--- src/rtl/planar_pred_4x4_pkg.sv ---
// Shared types and constants for the 4x4 planar intra predictor.
// Block size, state encoding and reference-capture counter limits.
package planar_pred_4x4_pkg;
    typedef enum logic [1:0] {
        IDLE = 2'd0,
        LOAD = 2'd1,
        CALC = 2'd2
    } state_t;

    localparam int NT          = 4;
    localparam int LOG2NT      = 2;
    localparam int RAM_LAT_DEF = 1;

    localparam logic [LOG2NT-1:0] Y_LAST     = LOG2NT'(NT - 1);
    localparam logic [2:0]        CNT_CORNER = 3'd4;
    localparam logic [2:0]        CNT_FULL   = 3'd5;
endpackage

--- src/rtl/planar_pred_4x4_row_calc.sv ---
// One row of the 4x4 planar prediction, purely combinational (zero latency).
// Worst-case weighted sum is 2044, so the SW-bit sum never overflows before the shift.
module planar_pred_4x4_row_calc
    import planar_pred_4x4_pkg::*;
#(
    parameter int BITS = 8
) (
    input  logic [LOG2NT-1:0]  y,
    input  logic [NT*BITS-1:0] top,
    input  logic [BITS-1:0]    left_y,
    input  logic [BITS-1:0]    tr,
    input  logic [BITS-1:0]    bl,
    output logic [NT*BITS-1:0] row
);
    localparam int SW = BITS + LOG2NT + 1;

    logic [SW-1:0] wy_top;
    logic [SW-1:0] wy_bl;

    assign wy_top = SW'(Y_LAST - y);
    assign wy_bl  = SW'(y) + SW'(1);

    for (genvar x = 0; x < NT; x++) begin : g_col
        assign row[x*BITS +: BITS] = BITS'((SW'(NT - 1 - x) * SW'(left_y)
                                          + SW'(x + 1) * SW'(tr)
                                          + wy_top * SW'(top[x*BITS +: BITS])
                                          + wy_bl * SW'(bl)
                                          + SW'(NT)) >> (LOG2NT + 1));
    end
endmodule

--- src/rtl/planar_pred_4x4.sv ---
// Captures top/top-right/left/bottom-left references from the sample RAMs and emits the
// 4x4 planar prediction one row per cycle, rows 1..4 cycles after the bl capture; no backpressure.
module planar_pred_4x4
    import planar_pred_4x4_pkg::*;
#(
    parameter int RAM_LAT = RAM_LAT_DEF,
    parameter int BITS    = 8
) (
    input  logic               CLK,
    input  logic               RST_n,
    input  logic               preset_flag,
    input  logic               EN_TOP,
    input  logic               EN_LEFT,
    input  logic [BITS-1:0]    DATA_TOP,
    input  logic [BITS-1:0]    DATA_LEFT,
    output logic [NT*BITS-1:0] PRED_ROW,
    output logic [LOG2NT-1:0]  ROW_IDX,
    output logic               PRED_VALID,
    output logic               DONE,
    output logic               BUSY
);
    logic [RAM_LAT-1:0] top_tap;
    logic [RAM_LAT-1:0] left_tap;
    logic               en_top_d;
    logic               en_left_d;

    state_t            state;
    state_t            state_nxt;
    logic [2:0]        cnt_t;
    logic [2:0]        cnt_l;
    logic [2:0]        cnt_t_nxt;
    logic [2:0]        cnt_l_nxt;
    logic              cap_t;
    logic              cap_l;
    logic [LOG2NT-1:0] y;

    logic [BITS-1:0]    top_ref  [NT];
    logic [BITS-1:0]    left_ref [NT];
    logic [BITS-1:0]    tr;
    logic [BITS-1:0]    bl;
    logic [NT*BITS-1:0] top_vec;
    logic [NT*BITS-1:0] row;

    // Enable delay line lines the enables up with the RAM read data.
    always_ff @(posedge CLK or negedge RST_n) begin
        if (!RST_n) begin
            top_tap  <= '0;
            left_tap <= '0;
        end else begin
            top_tap[0]  <= EN_TOP;
            left_tap[0] <= EN_LEFT;
            for (int i = 1; i < RAM_LAT; i++) begin
                top_tap[i]  <= top_tap[i-1];
                left_tap[i] <= left_tap[i-1];
            end
        end
    end

    assign en_top_d  = top_tap[RAM_LAT-1];
    assign en_left_d = left_tap[RAM_LAT-1];

    always_comb begin
        cap_t     = en_top_d && (state == LOAD) && (cnt_t != CNT_FULL);
        cap_l     = en_left_d && (state == LOAD) && (cnt_l != CNT_FULL);
        cnt_t_nxt = cap_t ? cnt_t + 3'd1 : cnt_t;
        cnt_l_nxt = cap_l ? cnt_l + 3'd1 : cnt_l;
        state_nxt = state;
        if (preset_flag) begin
            state_nxt = LOAD;
        end else begin
            case (state)
                IDLE:    state_nxt = IDLE;
                LOAD:    if (cnt_t_nxt == CNT_FULL && cnt_l_nxt == CNT_FULL) state_nxt = CALC;
                CALC:    if (y == Y_LAST) state_nxt = IDLE;
                default: state_nxt = IDLE;
            endcase
        end
    end

    always_ff @(posedge CLK or negedge RST_n) begin
        if (!RST_n) begin
            state <= IDLE;
            cnt_t <= '0;
            cnt_l <= '0;
            y     <= '0;
        end else begin
            state <= state_nxt;
            cnt_t <= preset_flag ? 3'd0 : cnt_t_nxt;
            cnt_l <= preset_flag ? 3'd0 : cnt_l_nxt;
            y     <= (preset_flag || state != CALC) ? '0 : y + LOG2NT'(1);
        end
    end

    // Reference samples are simply overwritten by the next block's captures.
    always_ff @(posedge CLK) begin
        if (cap_t && !preset_flag) begin
            if (cnt_t == CNT_CORNER) tr <= DATA_TOP;
            else                     top_ref[cnt_t[LOG2NT-1:0]] <= DATA_TOP;
        end
        if (cap_l && !preset_flag) begin
            if (cnt_l == CNT_CORNER) bl <= DATA_LEFT;
            else                     left_ref[cnt_l[LOG2NT-1:0]] <= DATA_LEFT;
        end
    end

    for (genvar i = 0; i < NT; i++) begin : g_pack
        assign top_vec[i*BITS +: BITS] = top_ref[i];
    end

    planar_pred_4x4_row_calc #(
        .BITS (BITS)
    ) u_row_calc (
        .y      (y),
        .top    (top_vec),
        .left_y (left_ref[y]),
        .tr     (tr),
        .bl     (bl),
        .row    (row)
    );

    always_ff @(posedge CLK or negedge RST_n) begin
        if (!RST_n) begin
            PRED_ROW   <= '0;
            ROW_IDX    <= '0;
            PRED_VALID <= 1'b0;
            DONE       <= 1'b0;
            BUSY       <= 1'b0;
        end else begin
            if (!preset_flag && state == CALC) begin
                PRED_ROW   <= row;
                ROW_IDX    <= y;
                PRED_VALID <= 1'b1;
                DONE       <= (y == Y_LAST);
            end else begin
                PRED_VALID <= 1'b0;
                DONE       <= 1'b0;
            end
            if (preset_flag) BUSY <= 1'b1;
            else if (DONE)   BUSY <= 1'b0;
        end
    end
endmodule

--- config.mk ---
export PLATFORM = ihp-sg13g2
export DESIGN_NAME = planar_pred_4x4
export DESIGN_NICKNAME = d
export VERILOG_FILES = /design/src/rtl/planar_pred_4x4_pkg.sv /design/src/rtl/planar_pred_4x4_row_calc.sv /design/src/rtl/planar_pred_4x4.sv
export SDC_FILE = /design/constraint.sdc
export NUM_CORES = 1
export LEC_CHECK = 0
export BUFFER_PORTS_ARGS = -buffer_cell sg13g2_buf_1
export CORE_MARGIN = 20
export CORE_UTILIZATION = 50
export CTS_CLUSTER_DIAMETER = 60
export DETAILED_ROUTE_END_ITERATION = 6
export PLACE_DENSITY = 0.72
export SYNTH_ARGS = -nofsm -noshare
export SYNTH_HDL_FRONTEND = slang
export SYNTH_SLANG_ARGS = --single-unit
--- constraint.sdc ---
create_clock -name CLK -period 4.75 [get_ports CLK]
set_input_delay 0.7125 -clock CLK [delete_from_list [all_inputs] [get_ports CLK]]
set_output_delay 0.7125 -clock CLK [all_outputs]
set_load 0.01 [all_outputs]
# [After elaboration in Yosys (flattened, before gate mapping)]
# Memories as Yosys holds them, arrays and structs flattened.
# Cells that the tools add are included.
# Widths: inputs -> output; s select.
[classes] add_sub_neg=20 mul=7 n_eq_ne=12 mux=19 n_reduce_logical=14
[op_table] op="$add 11x11->11" n=7
[op_table] op="$mul 11x8->11" n=5
[op_table] op="$add 11x3->11 const B" n=4
[op_table] op="$mul 2x8->10 const A" n=2
[op_table] op="$eq 3x3->1 const B" n=4
[op_table] op="$mux 3" n=4
[op_table] op="$add 10x11->11" n=1
[op_table] op="$add 10x8->11" n=1
[op_table] op="$add 8x10->11" n=1
[op_table] op="$add 9x9->10" n=1
[op_table] op="$mux 1" n=10
[op_table] op="$ne 3x3->1 const B" n=3
[op_table] op="$logic_and 1x1->1" n=8
[op_table] op="$mux 2" n=4
[op_table] op="$add 3x1->3 const B" n=2
[op_table] op="$reduce_and 2->1" n=3
[op_table] op="$eq 2x2->1 const B" n=2
[op_table] op="$pmux 2 s2" n=1
[op_table] op="$add 2x1->3 const B" n=1
[op_table] op="$ne 3x2->1 const B" n=1
[op_table] op="$sub 2x2->3 const A" n=1
[op_table] op="$add 2x1->2 const B" n=1
[op_table] op="$eq 2x1->1 const B" n=1
[op_table] op="$ne 2x2->1 const B" n=1
[op_table] op="3 further kinds" n=3
[totals] reg_bits=65 ramBits=64 in_bits=21 output_inout_bits=37 elab_cells=87 mem_count=2
[mem_list] memory="left_ref" words=4 word_bits=8 rd=1 rd_clocked_by_memory_dff=0 wr=1 line="planar_pred_4x4.sv:38" text="logic [BITS-1:0] left_ref [NT];"
[mem_list] memory="top_ref" words=4 word_bits=8 rd=4 rd_clocked_by_memory_dff=0 wr=1 line="planar_pred_4x4.sv:37" text="logic [BITS-1:0] top_ref [NT];"

# [Depth between registers and ports, before layout]
# Gate-level depths: netlist of the first run.
[logic_depth] depth_word=9 mapped_depth=23 depth_no_buf=15

# [Hierarchy]
# A second synthesis of the first run with hierarchy kept.
[unflattened] hier_cells=1898 area_unflattened_um2=25708.3
[modules_own_cells] module="planar_pred_4x4_row_calc" n_inst=1 cells_each=1576 area_per_inst_um2=16273.4 seq_area_each_um2=0.0
[modules_own_cells] module="planar_pred_4x4" n_inst=1 cells_each=322 area_per_inst_um2=9434.9 seq_area_each_um2=6319.6

# [Worst setup path before layout of the first run]
# No wires, ideal clock.
[synth_path] path_kind="register -> register" startpoint="reg y[0]" endpoint="reg PRED_ROW[13]" setup_ns=0.126 t_arrival_ns=2.607 t_required_ns=4.624 setup_slack_ns=2.017 path_stages_with_launch=22 path_buffers=6 period_less_slack_ns=2.733 path_cell_list="dfrbpq_1 > buf_16 > mux4_1 > buf_8 > a221oi_1 > buf_4 > nor2_1 > a221oi_1 > buf_2 > mux2_1 > and4_1 > buf_2 > or3_1 > a21o_1 > a221oi_1 > buf_2 > a221oi_1 > nor3_2 > mux2_1 > nor3_1 > xnor2_1 > o21ai_1"
[synth_via] elab_chain_len=5 word_cells_on_any_way=9 classes_between="add/sub: 6; mul: 2; memory: 1"
[synth_rtl] element="start, declared" line="planar_pred_4x4.sv:35" text="logic [LOG2NT-1:0] y;"
[synth_rtl] element="start signal, assigned" line="planar_pred_4x4.sv:90" text="y <= (preset_flag || state != CALC) ? '0 : y + LOG2NT'(1);"
[synth_rtl] element="$sub 2x2->3 or $mem_v2 4x8 (tied branches)"
[synth_rtl] element="$mul 11x8->11 or $add 9x9->10 (tied branches)" line="planar_pred_4x4_row_calc.sv:26, planar_pred_4x4_row_calc.sv:25"
[synth_rtl] element="$add 11x11->11" line="planar_pred_4x4_row_calc.sv:26" text="+ wy_top * SW'(top[x*BITS +: BITS])"
[synth_rtl] element="$add 11x11->11 *" line="planar_pred_4x4_row_calc.sv:27" text="+ wy_bl * SW'(bl)"
[synth_rtl] element="$add 11x3->11 *" line="planar_pred_4x4_row_calc.sv:28" text="+ SW'(NT)) >> (LOG2NT + 1));"
[synth_rtl] element="end signal, assigned" line="planar_pred_4x4.sv:130" text="PRED_ROW <= row;"
[synth_rtl] element="end, declared" line="planar_pred_4x4.sv:16" text="output logic [NT*BITS-1:0] PRED_ROW,"
# Every way passes the cells marked *; elsewhere a longest branch is shown, timed or not.
# A chain may end at the register's enable or synchronous reset.

# [Worst setup path after layout of the first run]
[layout_path] startpoint="reg y[0]" endpoint="reg PRED_ROW[15]"
# The elaborated chain is that of the path after synthesis.

==> metrics, run 1 <==
antenna fix cells 0; most area-hungry cell type in the Yosys netlist dfrbpq_1; post-route Metal2 wirelength approximately 26,000 µm; Multi-input gate area 16,100 µm²; worst slack, placed 1.04 ns; clk root buf buf_8; Crit Path Category flip-flop to flip-flop; worst r2r src y[0]$_DFF_PN0_; # setup viols final 0; Metal2 GRT Util 23.3%; Arr. time, crit path between 4 and 5 ns; Layout Nets around 2,000; fin crit period 3.78 ns; vias 13,300; Fin. Hold Viols 0; #FFs+latches synth 129; max_cap viols 0; clock-pin slew on the worst setup and hold paths approximately 0.020 ns; share of cells above drive strength 1 around 3.4%; chip height 265 µm; CTS tree done; max-fanout violation count 1; initial antenna violation count 0; most frequent cells in the layout nand2_1 (209), o21ai_1 (198), xnor2_1 (174), buf_1 (166), a21oi_1 (148); post-route insts no fill 2,010; Setup Skew 0.00920 ns; hold buffer count at CTS 0; DR iter-0 viols around 800; grt Metal3 use 16.4%; Antenna Nets Post-Route 0; HPWL after detailed placement 42,500 µm; Cell Area, Placed 24,600 µm²; dpl cells 1,960; Area growth syn-to-layout 3.10%; Netlist cell types 39; Worst Max-Slew Pin Slew 1.11 ns; multiplexer share of the synthesized area 7.30%; Hold Slack 0.276 ns; Compound-Gate Fraction of Synth Area around 18%; Critical Path RT about 5.0 ns; # fillers 2,878; DR WL/cell 26.3 µm; Post-Syn Instances 1,950; GPL Wtd Cong 0.513; CP bufs+invs 3; worst setup margin between 0.9 and 1 ns; final instance area around 26,000 µm²; I/O pin count a little under 60; Synth Flop Type dfrbpq_1; die area 70,200 µm²; Slew Viols, Final 0; Avg Inst Size Synth 13.0 µm²; post-CTS setup buffers 0; Max FO, Critical Path 8; RSZ-0062 raised after global routing false; Pleak 1570 nW; Seq/Total Area, Yosys between 20% and 30%; utilization after layout between 50% and 60%; DR vias/cell 6.60; type of the tightest min-delay check flip-flop to flip-flop; busiest grt layer Metal2; largest net degree at the start of global routing 17; Synth Warn # 1; Yosys top cell area share 25.0%; Startpoint Class flip-flop; Metal3 Routed Length 24,100 µm; CP max stage delay 0.45 ns; IR drop worst, VDD 10,700 µV; later-pin clock latency in the skew report roughly 0.37 ns; Synth area leaders dfrbpq_1 (25%), xnor2_1 (10%), o21ai_1 (7.1%); CP top delay family compound AO/OA/AOI/OAI gates; H-tree depth 5; slowest stage cell, crit path a221oi_1; crit-path cells buf_1 > buf_1 > mux4_1 > buf_1 > o21ai_1 > nor3_1 > nor3_2 > a21o_1 > a221oi_1 > xnor2_1 > xnor2_1 > xnor2_1 > and2_1 > and2_1 > nor2b_1 > o21ai_1 > nor3_1 > o21ai_1; Total GRT Usage 9.88%; Total Routed Length 52,900 µm; simple-gate share of the synthesized area 25.1%; Pwr Density 339 nW/µm²; Hold Crit Start PRED_ROW[20]$_DFFE_PN0P_; grt ovf 0; Tcrit/Tclk final 79.6%; clock sinks 129; origin of the worst setup path y[0]$_DFF_PN0_; post-CTS sizing 0; largest family of logic cells by synthesized area simple AND/OR/NAND/NOR gates; drt first pass iters 4; sum of negative setup slack 0 ns; first-pass GRT wire length 82,400 µm; initial core utilization 51.4%; Num CTS Buffers 49; Core ar. approximately 50,000 µm²; Residual DRC 0; DIE WIDTH approximately 260 µm; Port Buffers 57; FMAX 264 MHz; post-synthesis xor/xnor area fraction 12.7%; n_taps 0; number of global-route vias before repair around 13,000; status finished with violations; commonest non-fill, non-tap cell in the layout nand2_1; grt Metal4 use 0.340%; # rows slightly below 60; routed wl Metal4 2780 µm; FF/Latch Area between 6000 and 7000 µm²; total power 8.85 mW; endpoint type of the worst setup path flip-flop; failing checks max-fanout violations; Slew headroom between 50% and 60%; Mapped Area about 25,000 µm²; CTS Buffer Depth 3
==> path summary, 6_finish.rpt <==
kind / endpoint / slack [ns] / cells after the start
worst max register to register: PRED_ROW[15]$_DFFE_PN0P_ / 0.97 / 18
max in group asynchronous: cnt_l[1]$_DFF_PN0_ / 3.24 / 4
worst max-delay path: PRED_ROW[15]$_DFFE_PN0P_ / 0.97 / 18
worst min-delay path: PRED_ROW[20]$_DFFE_PN0P_ / 0.28 / 2
worst min register to register: PRED_ROW[20]$_DFFE_PN0P_ / 0.28 / 2
min in group asynchronous: PRED_ROW[9]$_DFFE_PN0P_ / 0.68 / 1
==> layer usage <==
layer	share of wire, %	vias up
Metal1	-	6710
Metal5	0.68	-
Metal4	5.2	16
Metal3	45	444
Metal2	49	6104
==> flip-flops by register name, indices dropped and copies added (netlist names) <==
register and cells:
PRED_VALID 1, top_ref 32, ROW_IDX 2, DONE 1, state 2, en_top_d 1, y 2, left_ref 32
bl 8, PRED_ROW 32, en_left_d 1, BUSY 1, tr 8, cnt_t 3, cnt_l 3
==> Yosys cell counts, types with 4 or more instances <==
cell and n:
xnor2_1 174, or3_1 9, nor3_2 4, nor2_1 138
and3_1 15, mux2_1 85, buf_1 132, nor2b_1 49
buf_16 5, nor3_1 46, mux4_1 8, a22oi_1 42
buf_4 23, and2_1 36, nor4_1 23, or2_1 32
inv_1 67, o21ai_1 198, nand4_1 16, nand2b_1 64
buf_8 21, xor2_1 48, nand2_1 209, nand3b_1 15
or4_1 4, buf_2 54, a21oi_1 148, a221oi_1 37
and4_1 6, a21o_1 38, nand3_1 59, dfrbpq_1 129
==> cells by family (layout without fill, tap and decap cells) <==
group	Yosys count	in the layout
simple gates	734	734
other cells	1	80
flops	129	129
compound gates	466	466
buf+inv	305	286
xor+xnor	222	222
mux	93	93
==> cell type report <==
| type | count | area share (%) |
|---|---|---|
| Clock buffer | 49 | 5.76 |
| Timing Repair Buffer | 166 | 4.62 |
| Multi-Input combinational cell | 1515 | 61.7 |
| Tie cell | 80 | 2.23 |
| Clock inverter | 1 | 0.0209 |
| Inverter | 70 | 1.48 |
| Sequential cell | 129 | 24.2 |
==> worst min-delay path, cell delays in order (launching register included) <==
cell and delay, ns:
dfrbpq_1 0.17, nand2_1 0.03, o21ai_1 0.04
==> report_power, final <==
| part | switching [mW] | internal, mW |
|---|---|---|
| clock | 0.442 | 0.998 |
| sequential | 0.149 | 1.70 |
| combinational | 3.28 | 2.28 |
| total | 3.87 | 4.98 |
Note: power is estimated with default switching activity, not from simulation.
==> inputs of run 2 (changes only) <==
PLACE_DENSITY = 0.74   (was 0.72)
clock period = 3.05 ns   (was 4.75 ns; I/O delays follow)
==> run 2 against run 1 <==
Non-clock buffer count is 169 higher; wire length increased by 5.2%; the flow still finishes with violations (max-fanout violations); register-to-register slack worse by 0.92 ns; utilization increased by 3.0 points; largest cell class unchanged; fmax increased by 26%; sequential share of layout area fell by 1.3 points; cell area is 5.7% higher; global-route usage grew 0.36 points; critical path type unchanged.
==> metrics, run 2 (same netlist as run 1, synthesis figures left out) <==
status finished with violations; failing checks max-fanout violations; Max FO, Critical Path 8; Area growth syn-to-layout 8.97%; FMAX 334 MHz; CTS tree done; antenna fix cells 0; DR vias/cell 6.42; grt Metal4 use less than 1%; Port Buffers 57; die area 70,200 µm²; commonest non-fill, non-tap cell in the layout buf_1; CTS Buffer Depth 3; HPWL after detailed placement between 40,000 and 50,000 µm; grt ovf 0; Total Routed Length 55,700 µm; I/O pin count 58; Total GRT Usage 10.2%; chip height 265 µm; # rows 58; Hold Crit Start EN_TOP; number of global-route vias before repair about 13,000; max_cap viols 0; first-pass GRT wire length between 80,000 and 90,000 µm; DR iter-0 viols 873; worst r2r src y[1]$_DFF_PN0_; drt first pass iters 4; n_taps 0; Hold Slack ~0.16 ns; share of cells above drive strength 1 6.10%; most frequent cells in the layout buf_1 (285), nand2_1 (208), o21ai_1 (198), xnor2_1 (174), a21oi_1 (144); busiest grt layer Metal2; DIE WIDTH 265 µm; later-pin clock latency in the skew report 0.39 ns; GPL Wtd Cong between 0.5 and 0.6; Residual DRC 0; post-route insts no fill 2,179; Metal2 GRT Util 24.6%; RSZ-0062 raised after global routing true; type of the tightest min-delay check primary input to flip-flop; grt Metal3 use 16.5%; largest net degree at the start of global routing 17; R2R Path End PRED_ROW[31]$_DFFE_PN0P_; vias 14,000; # setup viols final 0; R2R setup slack 0.05 ns; Crit Path Category flip-flop to flip-flop; endpoint type of the worst setup path flip-flop; max-fanout violation count 1; Startpoint Class flip-flop; Slew headroom 66.1%; clock sinks roughly 130; R2R depth 19; Critical Path RT 3.31 ns; Worst Hold End en_top_d$_DFF_PN0_; DR WL/cell 25.6 µm; H-tree depth 5; Num CTS Buffers about 50; initial antenna violation count 0; origin of the worst setup path y[1]$_DFF_PN0_; Worst Max-Slew Pin Slew between 0.8 and 0.9 ns; Tcrit/Tclk final 98.3%; Fin. Hold Viols 0; clock-pin slew on the worst setup and hold paths 0.03 ns; IR drop worst, VDD 37,300 µV; Antenna Nets Post-Route 0; clk root buf buf_8; initial core utilization 51.4%; hold path cells 1; Pleak about 1500 nW; Slew Viols, Final 0; fin crit period around 3.0 ns; dpl cells 2,085; Pwr Density 536 nW/µm²; Core ar. slightly below 50,000 µm²; Arr. time, crit path roughly 3.3 ns; Layout Nets 2,201; Setup Skew 0.0259 ns
run 2: cell count changes in the layout (fill, tap and decap cells not counted), moves of 4 or more:
| cell | delta |
|---|---|
| buf_8 | +5 |
| buf_1 | +119 |
| a21oi_2 | +4 |
| a21oi_1 | -4 |
| buf_4 | +5 |
| buf_2 | +40 |
run 2: power by group:
| part | switching (mW) | internal, mW |
|---|---|---|
| combinational | 5.38 | 4.28 |
| sequential | 0.234 | 2.65 |
| clock | 0.692 | 1.56 |
| total | 6.31 | 8.48 |
run 2: how the worst max path moves through the flow:
stage | to | cells after the start | slack, ns
floorplan | PRED_ROW[13]$_DFFE_PN0P_ | 21 | 0.32
detailed placement | PRED_ROW[21]$_DFFE_PN0P_ | 18 | -0.13
CTS | PRED_ROW[6]$_DFFE_PN0P_ | 17 | 0.004
global placement | PRED_ROW[6]$_DFFE_PN0P_ | 18 | -0.02
finish | PRED_ROW[31]$_DFFE_PN0P_ | 19 | 0.05
global route | PRED_ROW[14]$_DFFE_PN0P_ | 22 | -0.05
run 2: what timing repair did:
action | in CTS | in global routing
resized for setup | 6 | 28
setup buffers | 19 | 25
pin swaps | 13 | 32
hold buffers | 0 | 0
endpoints found under the setup margin | 11 | 14
run 2: stage by stage:
step	total power, mW	area [µm²]	TNS (ns)	worst slack, ns	util [%]
finish	14.8	27600	0	0.0516	56.0
global route	15.9	27600	-0.115	-0.0452	56.0
CTS	14.5	27300	0	0.00448	55.4
detailed placement	12.1	25600	-0.834	-0.133	51.9
global placement	11.8	25600	-0.0638	-0.0238	51.9
floorplan	10.2	25900	0	0.317	-
run 2: critical path: stages, from the launching register on:
cell      delay (ns)
dfrbpq_2        0.23
buf_1           0.10
buf_2           0.14
buf_2           0.16
a21oi_1         0.06
o21ai_1         0.24
nand2_1         0.22
nor2_1          0.12
nor2_1          0.06
o21ai_1         0.18
xnor2_1         0.19
a21oi_2         0.13
o21ai_1         0.08
a221oi_1        0.23
buf_2           0.15
nand3b_1        0.08
nand4_1         0.17
buf_4           0.12
nor4_1          0.14
nor4_1          0.09
run 2: layout make-up:
class	instances	area, µm²
inverters	70	388
flip-flops and latches	129	6320
tie cells	80	581
multi-input cells	1515	16200
fillers	2763	21700
clock buffers	49	1500
clock inverters	1	5.44
repair buffers	335	2620
run 2: per-layer routing:
| layer | vias to the layer above | wire length (µm) |
|---|---|---|
| Metal1 | 7050 | - |
| Metal2 | 6298 | 27400 |
| Metal3 | 619 | 24700 |
| Metal4 | 12 | 3540 |
| Metal5 | - | 53 |
